### src/rtl/bus_pkg.sv
// Shared constants for the datapath bus: default sizes, source indices and arbitration modes.
package bus_pkg;

    localparam int NSRC_DEF  = 24;
    localparam int WIDTH_DEF = 32;

    localparam int R0     = 0;
    localparam int R1     = 1;
    localparam int R2     = 2;
    localparam int R3     = 3;
    localparam int R4     = 4;
    localparam int R5     = 5;
    localparam int R6     = 6;
    localparam int R7     = 7;
    localparam int R8     = 8;
    localparam int R9     = 9;
    localparam int R10    = 10;
    localparam int R11    = 11;
    localparam int R12    = 12;
    localparam int R13    = 13;
    localparam int R14    = 14;
    localparam int R15    = 15;
    localparam int HI     = 16;
    localparam int LO     = 17;
    localparam int ZHI    = 18;
    localparam int ZLO    = 19;
    localparam int PC     = 20;
    localparam int MDR    = 21;
    localparam int INPORT = 22;
    localparam int C      = 23;

    localparam int ARB_FIXED = 0;
    localparam int ARB_RR    = 1;

endpackage

### src/rtl/bus_rr_encoder.sv
// Combinational rotating priority encoder: first set request at or after start, wrapping.
// A start of zero degenerates to plain lowest-index priority.
module bus_rr_encoder #(
    parameter int NSRC = 24,
    parameter int SELW = $clog2(NSRC)
) (
    input  logic [NSRC-1:0] req,
    input  logic [SELW-1:0] start,
    output logic [SELW-1:0] grant_idx,
    output logic            found,
    output logic            multi
);

    logic [NSRC-1:0] rot_req;
    logic [SELW-1:0] offset;
    logic [SELW:0]   sum;
    logic            seen;

    // Rotate right by start so bit 0 of rot_req is the request at index start.
    assign rot_req = NSRC'({req, req} >> start);

    always_comb begin
        offset    = '0;
        sum       = '0;
        grant_idx = '0;
        found     = |req;
        multi     = 1'b0;
        seen      = 1'b0;
        for (int k = NSRC - 1; k >= 0; k--) begin
            if (rot_req[k]) begin
                offset = SELW'(k);
            end
        end
        sum = {1'b0, start} + {1'b0, offset};
        if (sum >= (SELW + 1)'(NSRC)) begin
            sum = sum - (SELW + 1)'(NSRC);
        end
        grant_idx = sum[SELW-1:0];
        for (int i = 0; i < NSRC; i++) begin
            multi = multi | (seen & req[i]);
            seen  = seen | req[i];
        end
    end

endmodule

### src/rtl/bus_arb_mux.sv
// Registered bus source selector with fixed-priority or round-robin arbitration
// and multiple-driver conflict detection/counting.
module bus_arb_mux
    import bus_pkg::*;
#(
    parameter int NSRC     = NSRC_DEF,
    parameter int WIDTH    = WIDTH_DEF,
    parameter int ARB_MODE = ARB_FIXED,
    parameter int SELW     = $clog2(NSRC)
) (
    input  logic                    clock,
    input  logic                    clear,
    input  logic [NSRC-1:0]         src_out,
    input  logic [NSRC*WIDTH-1:0]   src_data,
    input  logic                    err_clr,
    output logic [WIDTH-1:0]        bus_out,
    output logic                    bus_valid,
    output logic [SELW-1:0]         sel_code,
    output logic                    conflict,
    output logic                    conflict_sticky,
    output logic [7:0]              conflict_count
);

    logic [WIDTH-1:0] words [NSRC];

    genvar gi;
    generate
        for (gi = 0; gi < NSRC; gi++) begin : g_words
            assign words[gi] = src_data[gi*WIDTH +: WIDTH];
        end
    endgenerate

    logic [SELW-1:0]  grant_idx;
    logic             grant_found;
    logic             multi_req;
    logic [SELW-1:0]  enc_start;

    logic [WIDTH-1:0] bus_q, bus_d;
    logic             valid_q, valid_d;
    logic [SELW-1:0]  sel_q, sel_d;
    logic             conflict_q, conflict_d;
    logic             sticky_q, sticky_d;
    logic [7:0]       count_q, count_d;
    logic [SELW-1:0]  rr_ptr_q, rr_ptr_d;

    // Fixed priority is the rotating encoder pinned to start 0.
    assign enc_start = (ARB_MODE == ARB_RR) ? rr_ptr_q : '0;

    bus_rr_encoder #(
        .NSRC (NSRC),
        .SELW (SELW)
    ) u_enc (
        .req       (src_out),
        .start     (enc_start),
        .grant_idx (grant_idx),
        .found     (grant_found),
        .multi     (multi_req)
    );

    always_comb begin
        bus_d      = bus_q;
        valid_d    = 1'b0;
        sel_d      = sel_q;
        rr_ptr_d   = rr_ptr_q;
        conflict_d = multi_req;
        sticky_d   = sticky_q;
        count_d    = count_q;

        if (grant_found) begin
            bus_d   = words[grant_idx];
            valid_d = 1'b1;
            sel_d   = grant_idx;
            if (ARB_MODE == ARB_RR) begin
                rr_ptr_d = (grant_idx == SELW'(NSRC - 1)) ? '0 : grant_idx + SELW'(1);
            end
        end

        // A conflict coincident with err_clr is recorded after the clear.
        if (err_clr) begin
            sticky_d = 1'b0;
            count_d  = 8'd0;
        end
        if (multi_req) begin
            sticky_d = 1'b1;
            if (err_clr) begin
                count_d = 8'd1;
            end else if (count_q != 8'hFF) begin
                count_d = count_q + 8'd1;
            end
        end
    end

    always_ff @(posedge clock or posedge clear) begin
        if (clear) begin
            bus_q      <= '0;
            valid_q    <= 1'b0;
            sel_q      <= '0;
            conflict_q <= 1'b0;
            sticky_q   <= 1'b0;
            count_q    <= 8'd0;
            rr_ptr_q   <= '0;
        end else begin
            bus_q      <= bus_d;
            valid_q    <= valid_d;
            sel_q      <= sel_d;
            conflict_q <= conflict_d;
            sticky_q   <= sticky_d;
            count_q    <= count_d;
            rr_ptr_q   <= rr_ptr_d;
        end
    end

    assign bus_out         = bus_q;
    assign bus_valid       = valid_q;
    assign sel_code        = sel_q;
    assign conflict        = conflict_q;
    assign conflict_sticky = sticky_q;
    assign conflict_count  = count_q;

endmodule

### config.mk
export PLATFORM = ihp-sg13g2
export DESIGN_NAME = bus_arb_mux
export DESIGN_NICKNAME = d
export VERILOG_FILES = /design/src/rtl/bus_pkg.sv /design/src/rtl/bus_rr_encoder.sv /design/src/rtl/bus_arb_mux.sv
export SDC_FILE = /design/constraint.sdc
export NUM_CORES = 1
export LEC_CHECK = 0
export ABC_AREA = 1
export BUFFER_PORTS_ARGS = -buffer_cell sg13g2_buf_2
export CORE_AREA = 25 25 262 265
export CTS_CLUSTER_SIZE = 7
export DETAILED_ROUTE_END_ITERATION = 8
export DIE_AREA = 0 0 287 290
export MAX_ROUTING_LAYER = Metal4
export PLACE_DENSITY = 0.77
export SYNTH_ARGS = -nofsm -noshare
export SYNTH_HDL_FRONTEND = slang
export SYNTH_SLANG_ARGS = --single-unit
### constraint.sdc
create_clock -name clock -period 2.9 [get_ports clock]
set_input_delay 0.58 -clock clock [delete_from_list [all_inputs] [get_ports clock]]
set_output_delay 0.58 -clock clock [all_outputs]
set_load 0.02 [all_outputs]
==> impl.org, run 1 <==
** Outcome
- The run finished with clean final reports.

** Min path
- Instance count along the most critical hold path :: 2
- Hold WC Path Type :: reg -> reg
- The worst hold path begins at sel_code[4].
- The worst hold path terminates at sel_code[4].

** STA
- Final Hold Fails :: 0
- Pins over their fanout limit :: 0
- Setup repair after global routing left no endpoint under its margin.
- Post-layout minimum cycle time :: between 2 and 3 ns
- At the pin with the least slew margin, the transition time is 0.371 ns.
- Worst Clk Skew :: a little under 0.004 ns
- Setup violations remaining at the end of the flow were counted as 0.
- Post-route setup slack :: around 0.25 ns
- Of the available clock period, the critical path in the final layout requires between 90% and 100%.
- For this run, the top clock speed supported by timing is between 300 and 400 MHz.
- Final-layout worst hold slack :: roughly 0.29 ns
- Max-slew violation count :: 0
- Summed over all failing endpoints, the final setup total negative slack is 0 ns.
- Relative max-transition margin :: 85.2%

** Placed design
- Summed over all nets, the half-perimeter wirelength after detailed placement is around 94,000 um.
- Port bufs :: approximately 840
- Routability Congestion :: around 0.87
- Cell Area, Placed :: roughly 0.027 mm^2
- At the placement stage, the worst setup path has a slack of approximately 0.041 ns.

** Power
- The worst-case IR drop observed on VDD is roughly 2900 uV.
- Power density normalized to cell area :: 96.1 mW/mm^2
- Leak pwr :: around 1900 nW

** Finish
- The area growth from synthesis to layout is 41.0%.
- Fraction of layout cells with a size suffix above 1 :: 32.2%
- In the final design database the tool counted about 3,700 nets.
- Final cell area excluding filler cells :: 0.0275 mm^2
- The number of antenna diodes in the final layout is 0.

** Logic synthesis
- The number of different library cells used by synthesis comes to 28.
- The most used flip-flop cell after synthesis is dfrbpq_1.
- The biggest area contributor in the post-synthesis netlist is o21ai_1.
- Number of cells produced by synthesis :: between 1,500 and 2,000
- Top-area cell type share of the netlist area :: between 10% and 20%
- Cell types occupying the most area after synthesis :: o21ai_1 13%, dfrbpq_1 12%, nand2_1 11%, nand3_1 11%, a21oi_1 10%
- For this run, the number of Yosys warnings is 1.
- After synthesis the cells add up to 0.0195 mm^2.
- Sequential cells were found to cover around an eighth of the synthesized design area.
- Average footprint of a synthesized cell :: approximately 10 um^2
- Number of nets produced by synthesis :: 2,750
- The synthesized design contains 48 register bits.

** Global route
- The first global-routing pass estimated about 140,000 um of wire.
- Summed over all layers, the global routing overflow is 0.
- Maximum number of pins on one net before global-route repair :: 9
- Number of global-route vias before repair :: 17,200
- GRT Resource Usage Total :: a little over a fifth
- The initial antenna violation count came to 0.

** Routing
- The first TritonRoute pass finished after 5 iterations.
- The detail route stage leaves a number of antenna-violating nets equal to 0.
- WL Metal4 :: between 7000 and 8000 um
- Final routed wire length divided by cell count :: around 35 um
- Summed over all nets, wire length on Metal3 after detailed routing comes to ~47,000 um.
- In the routed design, unresolved DRC markers number 0.
- The detailed router put a total of around 50,000 um of wire on Metal2.
- The routed layout has between 15,000 and 20,000 vias.
- After detailed routing, the number of vias per cell comes to between 6 and 7.
- In this run, the number of DRC markers left after iteration 0 of detailed routing was ~1,700.
- The routed design has a little over 100,000 um of wire.

** Critical path
- The worst setup path is captured at a flop.
- R2R cell count :: 13
- Data required time of the critical path :: ~3.0 ns
- Critical path startpoint category :: input port
- For the worst setup path, the data arrival time is 2.72 ns.
- Worst reg2reg path endpoint :: conflict_count[5]
- Along the worst path, the maximum fanout reaches 8.
- The worst setup path is of the in -> reg kind.
- Reg2reg setup slack :: between 1 and 1.5 ns
- Reg-to-reg critical path startpoint :: conflict_count[0]

** Clocking
- After clock tree synthesis, the clock-pin slew on the worst setup and hold paths is 0.03 ns.
- TritonCTS created 9 clock buffers.
- The H-tree generated during clock tree synthesis spans 3 levels.
- Count of instances resized after the clock tree is built :: 0
- Hold repair after CTS inserted 0 buffers.
- In this run the post-CTS setup repair buffer count came out at 0.
- The longest clock path from root to sink contains 2 buffers.
- Clock Latency Late Sink :: ~0.18 ns
- TritonCTS clock tree :: done
- Clock tree synthesis found a total of 48 sinks.
- Clock tree synthesis selected as its root buffer the cell buf_8.

** Floorplanning
- Core area :: between 0.05 and 0.06 mm^2
- Once the floorplan was initialized, standard cells occupied between 30% and 40% of the core.
- The die covers 0.0832 mm^2.
- Site Rows :: 63
- Measured along the x axis, the die boundary spans between 200 and 300 um.
- Vert. Die Dim :: 290 um
- For this floorplan the total number of well-tap instances is 0.
- Ports :: around 840

** Job
- The tool flagged a number of max-cap violations equal to 0.
cell usage in the layout (no fill, tap or decap):
master,instances
and2_1,6
nand2_1,303
nor2_2,7
nand2b_1,183
and3_1,5
dfrbpq_1,48
inv_8,2
buf_1,246
a221oi_1,12
nand2_2,24
a22oi_1,17
buf_8,21
nand4_1,3
nor2_1,263
nor2b_2,1
a21oi_1,214
inv_1,45
mux2_1,3
nand3_1,226
inv_2,5
a21o_1,10
buf_4,7
nor2b_1,92
nor3_1,25
o21ai_1,284
nand3b_1,1
buf_2,876
cells in the mapped netlist, types with 2 or more instances:
cell type  number
a21oi_1       214
nand2b_1      183
nor2_2          7
buf_16          3
o21ai_1       284
dfrbpq_1       48
nand4_1         3
inv_8           2
buf_4          31
a22oi_1        17
and2_1          6
a21o_1         10
inv_1          45
nor2b_1        92
nor2_1        263
nand3_1       226
buf_8          37
mux2_1          3
inv_2           5
nand2_1       303
nor3_1         25
buf_2          73
nand2_2        24
buf_1          32
a221oi_1       12
and3_1          5
area by class of cell:
class | count | area, um^2
multi-input cells | 1679 | 14500
repair buffers | 1141 | 10100
clock buffers | 9 | 212
fillers | 3689 | 28800
inverters | 52 | 318
flip-flops and latches | 48 | 2350
flip-flops by register name, summed over array words and instances, names as in the netlist:
name	flops
conflict_count	8
bus_out	32
sel_code	5
bus_valid	1
conflict_sticky	1
conflict	1
worst max path at each step:
stage | to | start | depth (start not counted) | slack [ns]
2_1_floorplan | bus_out[1] | src_out[22] | 31 | 0.80
3_3_place_gp | bus_out[6] | src_out[2] | 13 | 0.07
3_5_place_dp | bus_out[6] | src_out[0] | 13 | 0.04
4_1_cts | bus_out[4] | src_out[0] | 13 | 0.25
5_1_grt | bus_out[8] | src_out[20] | 18 | 0.06
6_report | bus_out[4] | src_out[0] | 13 | 0.25
routing by layer:
| layer | share of wire [%] | track usage [%] | vias up |
|---|---|---|---|
| Metal3 | 45 | 24.6 | 1010 |
| Metal5 | 0 | - | - |
| Metal2 | 48 | 37.4 | 8240 |
| Metal1 | - | - | 8514 |
| Metal4 | 7.0 | 1.15 | 0 |
worst max-delay path: stages:
cell      delay (ns)
buf_2           0.07
nor2_2          0.14
nand2_2         0.10
nor2_2          0.10
nand2_2         0.10
nor2_2          0.28
inv_8           0.09
nor2_1          0.31
inv_1           0.29
buf_1           0.14
buf_1           0.15
a21oi_1         0.24
nand2b_1        0.13
logic make-up (layout without fill, tap and decap cells):
logic type	after synthesis	count (layout)	share of synthesized area [%]
compound gates	537	537	25.7
mux	3	3	0.280
simple gates	1139	1139	48.2
flops	48	48	12.1
buf+inv	228	1202	13.7
power by group:
part	total (mW)	internal [mW]	switching, mW
registers	0.982	0.952	0.0295
logic	1.25	0.604	0.642
clock network	0.411	0.228	0.181
through the flow:
stage | instances | util, % | power, mW
finish | 2929 | 48.8 | 2.64
floorplan | 1955 | - | 1.60
detailed placement | 2920 | 48.4 | 2.21
global route | 2929 | 48.8 | 2.77
global placement | 2919 | 48.4 | 2.19
CTS | 2929 | 48.8 | 2.63
Note: power is estimated with default switching activity, not from simulation.
==> run 2, diff against run 1 <==
--- a/config.mk
+++ b/config.mk
@@ -6,13 +6,14 @@
 export NUM_CORES = 1
 export LEC_CHECK = 0
 export ABC_AREA = 1
-export BUFFER_PORTS_ARGS = -buffer_cell sg13g2_buf_2
-export CORE_AREA = 25 25 262 265
+export BUFFER_PORTS_ARGS = -buffer_cell sg13g2_buf_4
+export CAP_MARGIN = 25
+export CORE_AREA = 25 25 265 268
 export CTS_CLUSTER_SIZE = 7
 export DETAILED_ROUTE_END_ITERATION = 8
-export DIE_AREA = 0 0 287 290
+export DIE_AREA = 0 0 290 293
 export MAX_ROUTING_LAYER = Metal4
-export PLACE_DENSITY = 0.77
+export PLACE_DENSITY = 0.75
 export SYNTH_ARGS = -nofsm -noshare
 export SYNTH_HDL_FRONTEND = slang
 export SYNTH_SLANG_ARGS = --single-unit
==> constraint.sdc (replaced) <==
create_clock -name clock -period 2.95 [get_ports clock]
set_input_delay 0.59 -clock clock [delete_from_list [all_inputs] [get_ports clock]]
set_output_delay 0.59 -clock clock [all_outputs]
set_load 0.02 [all_outputs]
==> run 2 against run 1 <==
  * Non-clock buffer count up 8
  * Cell count increased by 0.27%
  * Via count decreased by 0.74%
  * Routed wire length increased by 5.7%
  * Clock skew is 0.0028 ns lower
  * Power up 8.4%
  * Clock power shrank 1%
  * Worst hold slack better by 0.0050 ns
  * Global-route usage up 1.0 points
  * Critical path type unchanged
  * Final area rose by 17%
  * Clock-buffer cell count unchanged
  * Utilization is 7.4 points higher
==> impl.org, run 2 (same netlist as run 1, synthesis figures left out) <==
** Outcome
- The flow ran to the end, and the final reports show no timing, DRC or antenna violations.

** Routing
- DR iter-0 viols :: 1,582 (-8.1%)
- The iteration count of the initial detailed-routing pass was 5 (unchanged).
- The total via count after detailed routing was 17,632 (-0.74%).
- The count of unresolved DRC violations after routing came to 0 (unchanged).
- The wire length per cell after detailed routing came to 37.3 um (+5.4%).
- The total wire length is 109,000 um (+5.7%).
- Mean number of vias per cell :: 6.00 (-1.0%)
- Number of nets with antenna violations after routing :: 0 (unchanged)

** Job
- The max-capacitance violation count was 0 (unchanged).

** Clocking
- The quantity of gates resized following cts came to 0 (unchanged).
- The clock sink count was 48 (unchanged).
- Hold-fix buffers at CTS :: 0 (unchanged)
- Clock Root Buffer :: buf_8
- Number of buffers created by CTS :: 9 (unchanged)
- The clock network latency to the later pin of the worst-skew pair was 0.18 ns (about the same).
- Post CTS Setup Buffer Count :: 0 (unchanged)
- Number of buffers on the longest clock path :: 2 (unchanged)
- Level count of the clock H-tree :: 3 (unchanged)
- Clock-pin transition on the worst setup and hold timing paths :: 0.03 ns (about the same)
- TritonCTS built the clock tree.

** STA
- Max-slew violation count :: 0 (unchanged)
- The final hold violation count was 0 (unchanged).
- Total Negative Setup Slacks :: 0 ns (unchanged)
- The worst path in the final design needs a cycle of approximately 2.8 ns, including I/O delays and setup.
- The clock skew came to 0.00112 ns (-0.00280 ns).
- Pins over their fanout limit :: 0 (unchanged)
- Peak clock frequency supported by timing :: roughly 360 MHz
- Setup repair after global routing left no endpoint under its margin.
- The slew at the pin closest to its max-slew limit came to 0.458 ns (+0.0867 ns).
- Relative max-transition margin :: 81.7% (-3.5 points)
- The total of endpoints with negative setup slack in the final report was 0 (unchanged).
- Portion of the clock cycle consumed by the worst path in the final layout :: 93.3%

** Global route
- Gr busiest metal :: Metal2
- Maximum number of pins on one net before global-route repair :: 9 (unchanged)
- The Metal2 usage was 37.7% (+0.26 points).
- First-pass GRT wire length :: 148,000 um (+4.8%)
- Metal3 global-route usage :: 26.8% (+2.2 points)
- Global route total overflow :: 0 (unchanged)
- GRT Resource Usage Total :: 22.4% (+1.0 points)
- The Metal4 layer usage reported by global route was 1.36% (+0.21 points).
- Number of global-route vias before repair :: 17,358 (+0.92%)
- The initial antenna violation count came to 0 (unchanged).

** Critical path
- Critical Path, Cell by Cell :: buf_4 -> inv_1 -> nand2_1 -> nor2b_1 -> o21ai_1 -> a21o_1 -> nand2_1 -> buf_8 -> buf_4 -> buf_8 -> buf_1 -> buf_1 -> buf_1 -> nor2b_1 -> a21oi_1 -> o21ai_1 -> o21ai_1 -> nand2_1 -> a22oi_1 -> nand2b_1
- Crit Path Class :: in -> reg
- Critical path startpoint category :: input port
- Tracing the worst setup path back leads to its startpoint at src_out[20].
- The worst register-to-register path begins at conflict_count[0].
- The delay of the slowest critical-path stage was 0.23 ns (-0.08 ns).
- Critical Path Sink Type :: flop
- Data required time of the critical path :: 3.01 ns (+0.05 ns)
- The worst endpoint data arrival time came to 2.82 ns (+0.10 ns).
- Slowest cell on crit path :: buf_1
- Worst-path maximum fanout :: 8 (unchanged)

** Floorplanning
- The total core area is 0.0570 mm^2 (+1.4%).
- The horizontal extent of the die came to 290 um (+1.0%).
- Site Rows :: 63 (unchanged)
- The initial core utilization is 34.1% (-0.49 points).
- The tap cell count came to 0 (unchanged).
- Ports :: 843 (unchanged)
- The floorplan die area is 0.0850 mm^2 (+2.1%).
- The y dimension of the die was 293 um (+1.0%).

** Min path
- Hold WC Path Type :: reg -> reg
- Launch instance of the worst min-delay path :: bus_out[17]

** Power
- The maximum vdd drop is 3170 uV (+10%).
- The cell area power density is 89.2 mW/mm^2 (-7.2%).
- Leak pwr :: 1810 nW (-6.6%)

** Placed design
- The post-placement cell area came to 0.0319 mm^2 (+17%).
- The quantity of I/O buffers inserted on ports was 842 (unchanged).
- Routability Congestion :: 0.864 (-0.50%)
- HPWL after DPL :: 100,000 um (+6.6%)

** Finish
- The top cell types in the final layout, fill and taps aside, are 846 x buf_4, 303 x nand2_1, 284 x o21ai_1.
- Leaving out fill and tap cells, the most frequent cell in the layout is buf_4.
- The number of flip-flops in the largest register is 32 (unchanged).
- Synth-to-layout area growth :: 64.7%
- The total number of nets in the final design is 3,734 (+0.21%).
- Diodes inserted :: 0 (unchanged)
- Post-layout utilization of the core :: 56.2% (+7.4 points)
- The layout cell share with drive strength beyond 1 is 31.9% (-0.29 points).
- Final cell area excluding filler cells :: 0.0321 mm^2 (+17%)
-- run 2: per-stage QoR --
step | std cells | power, mW | hold slack, ns | setup WS, ns
final | 2937 | 2.86 | 0.298 | 0.199
after global routing | 2937 | 2.99 | 0.303 | 0.0188
after CTS | 2937 | 2.84 | 0.296 | 0.236
after detailed placement | 2928 | 2.44 | 0.290 | 0.0487
after global placement | 2927 | 2.42 | 0.283 | 0.192
after floorplan | 1955 | 1.58 | 0.327 | 0.837
-- run 2: where the power goes --
part           switching (mW)  internal, mW
Sequential             0.0326         0.936
Clock                   0.181         0.224
Combinational           0.639         0.845
-- run 2: worst paths after layout --
kind / cells after the start / end / slack [ns]
min reg2reg: 2 / bus_out[17] / 0.30
max in group asynchronous: 5 / conflict / 1.45
min in group asynchronous: 3 / conflict_count[5] / 0.85
max: 20 / bus_out[7] / 0.20
min: 2 / bus_out[17] / 0.30
max reg2reg: 13 / conflict_count[3] / 1.36
-- run 2: layout make-up --
type                            count  area, um^2
Clock buffer                        9         212
Sequential cell                    48        2350
Fill cell                        3462       25000
Multi-Input combinational cell   1679       14500
Timing Repair Buffer             1149       14700
Inverter                           52         318
-- run 2: routing by layer --
layer	wire length, um	vias up
Metal2	52000	8355
Metal4	6310	0
Metal1	-	8536
Metal3	51200	741
Metal5	0	-
-- run 2: critical path, delay by kind of cell --
| kind | cells | cell delay [ns] |
|---|---|---|
| buf+inv | 8 | 1.03 |
| simple gates | 6 | 0.50 |
| compound gates | 6 | 0.67 |
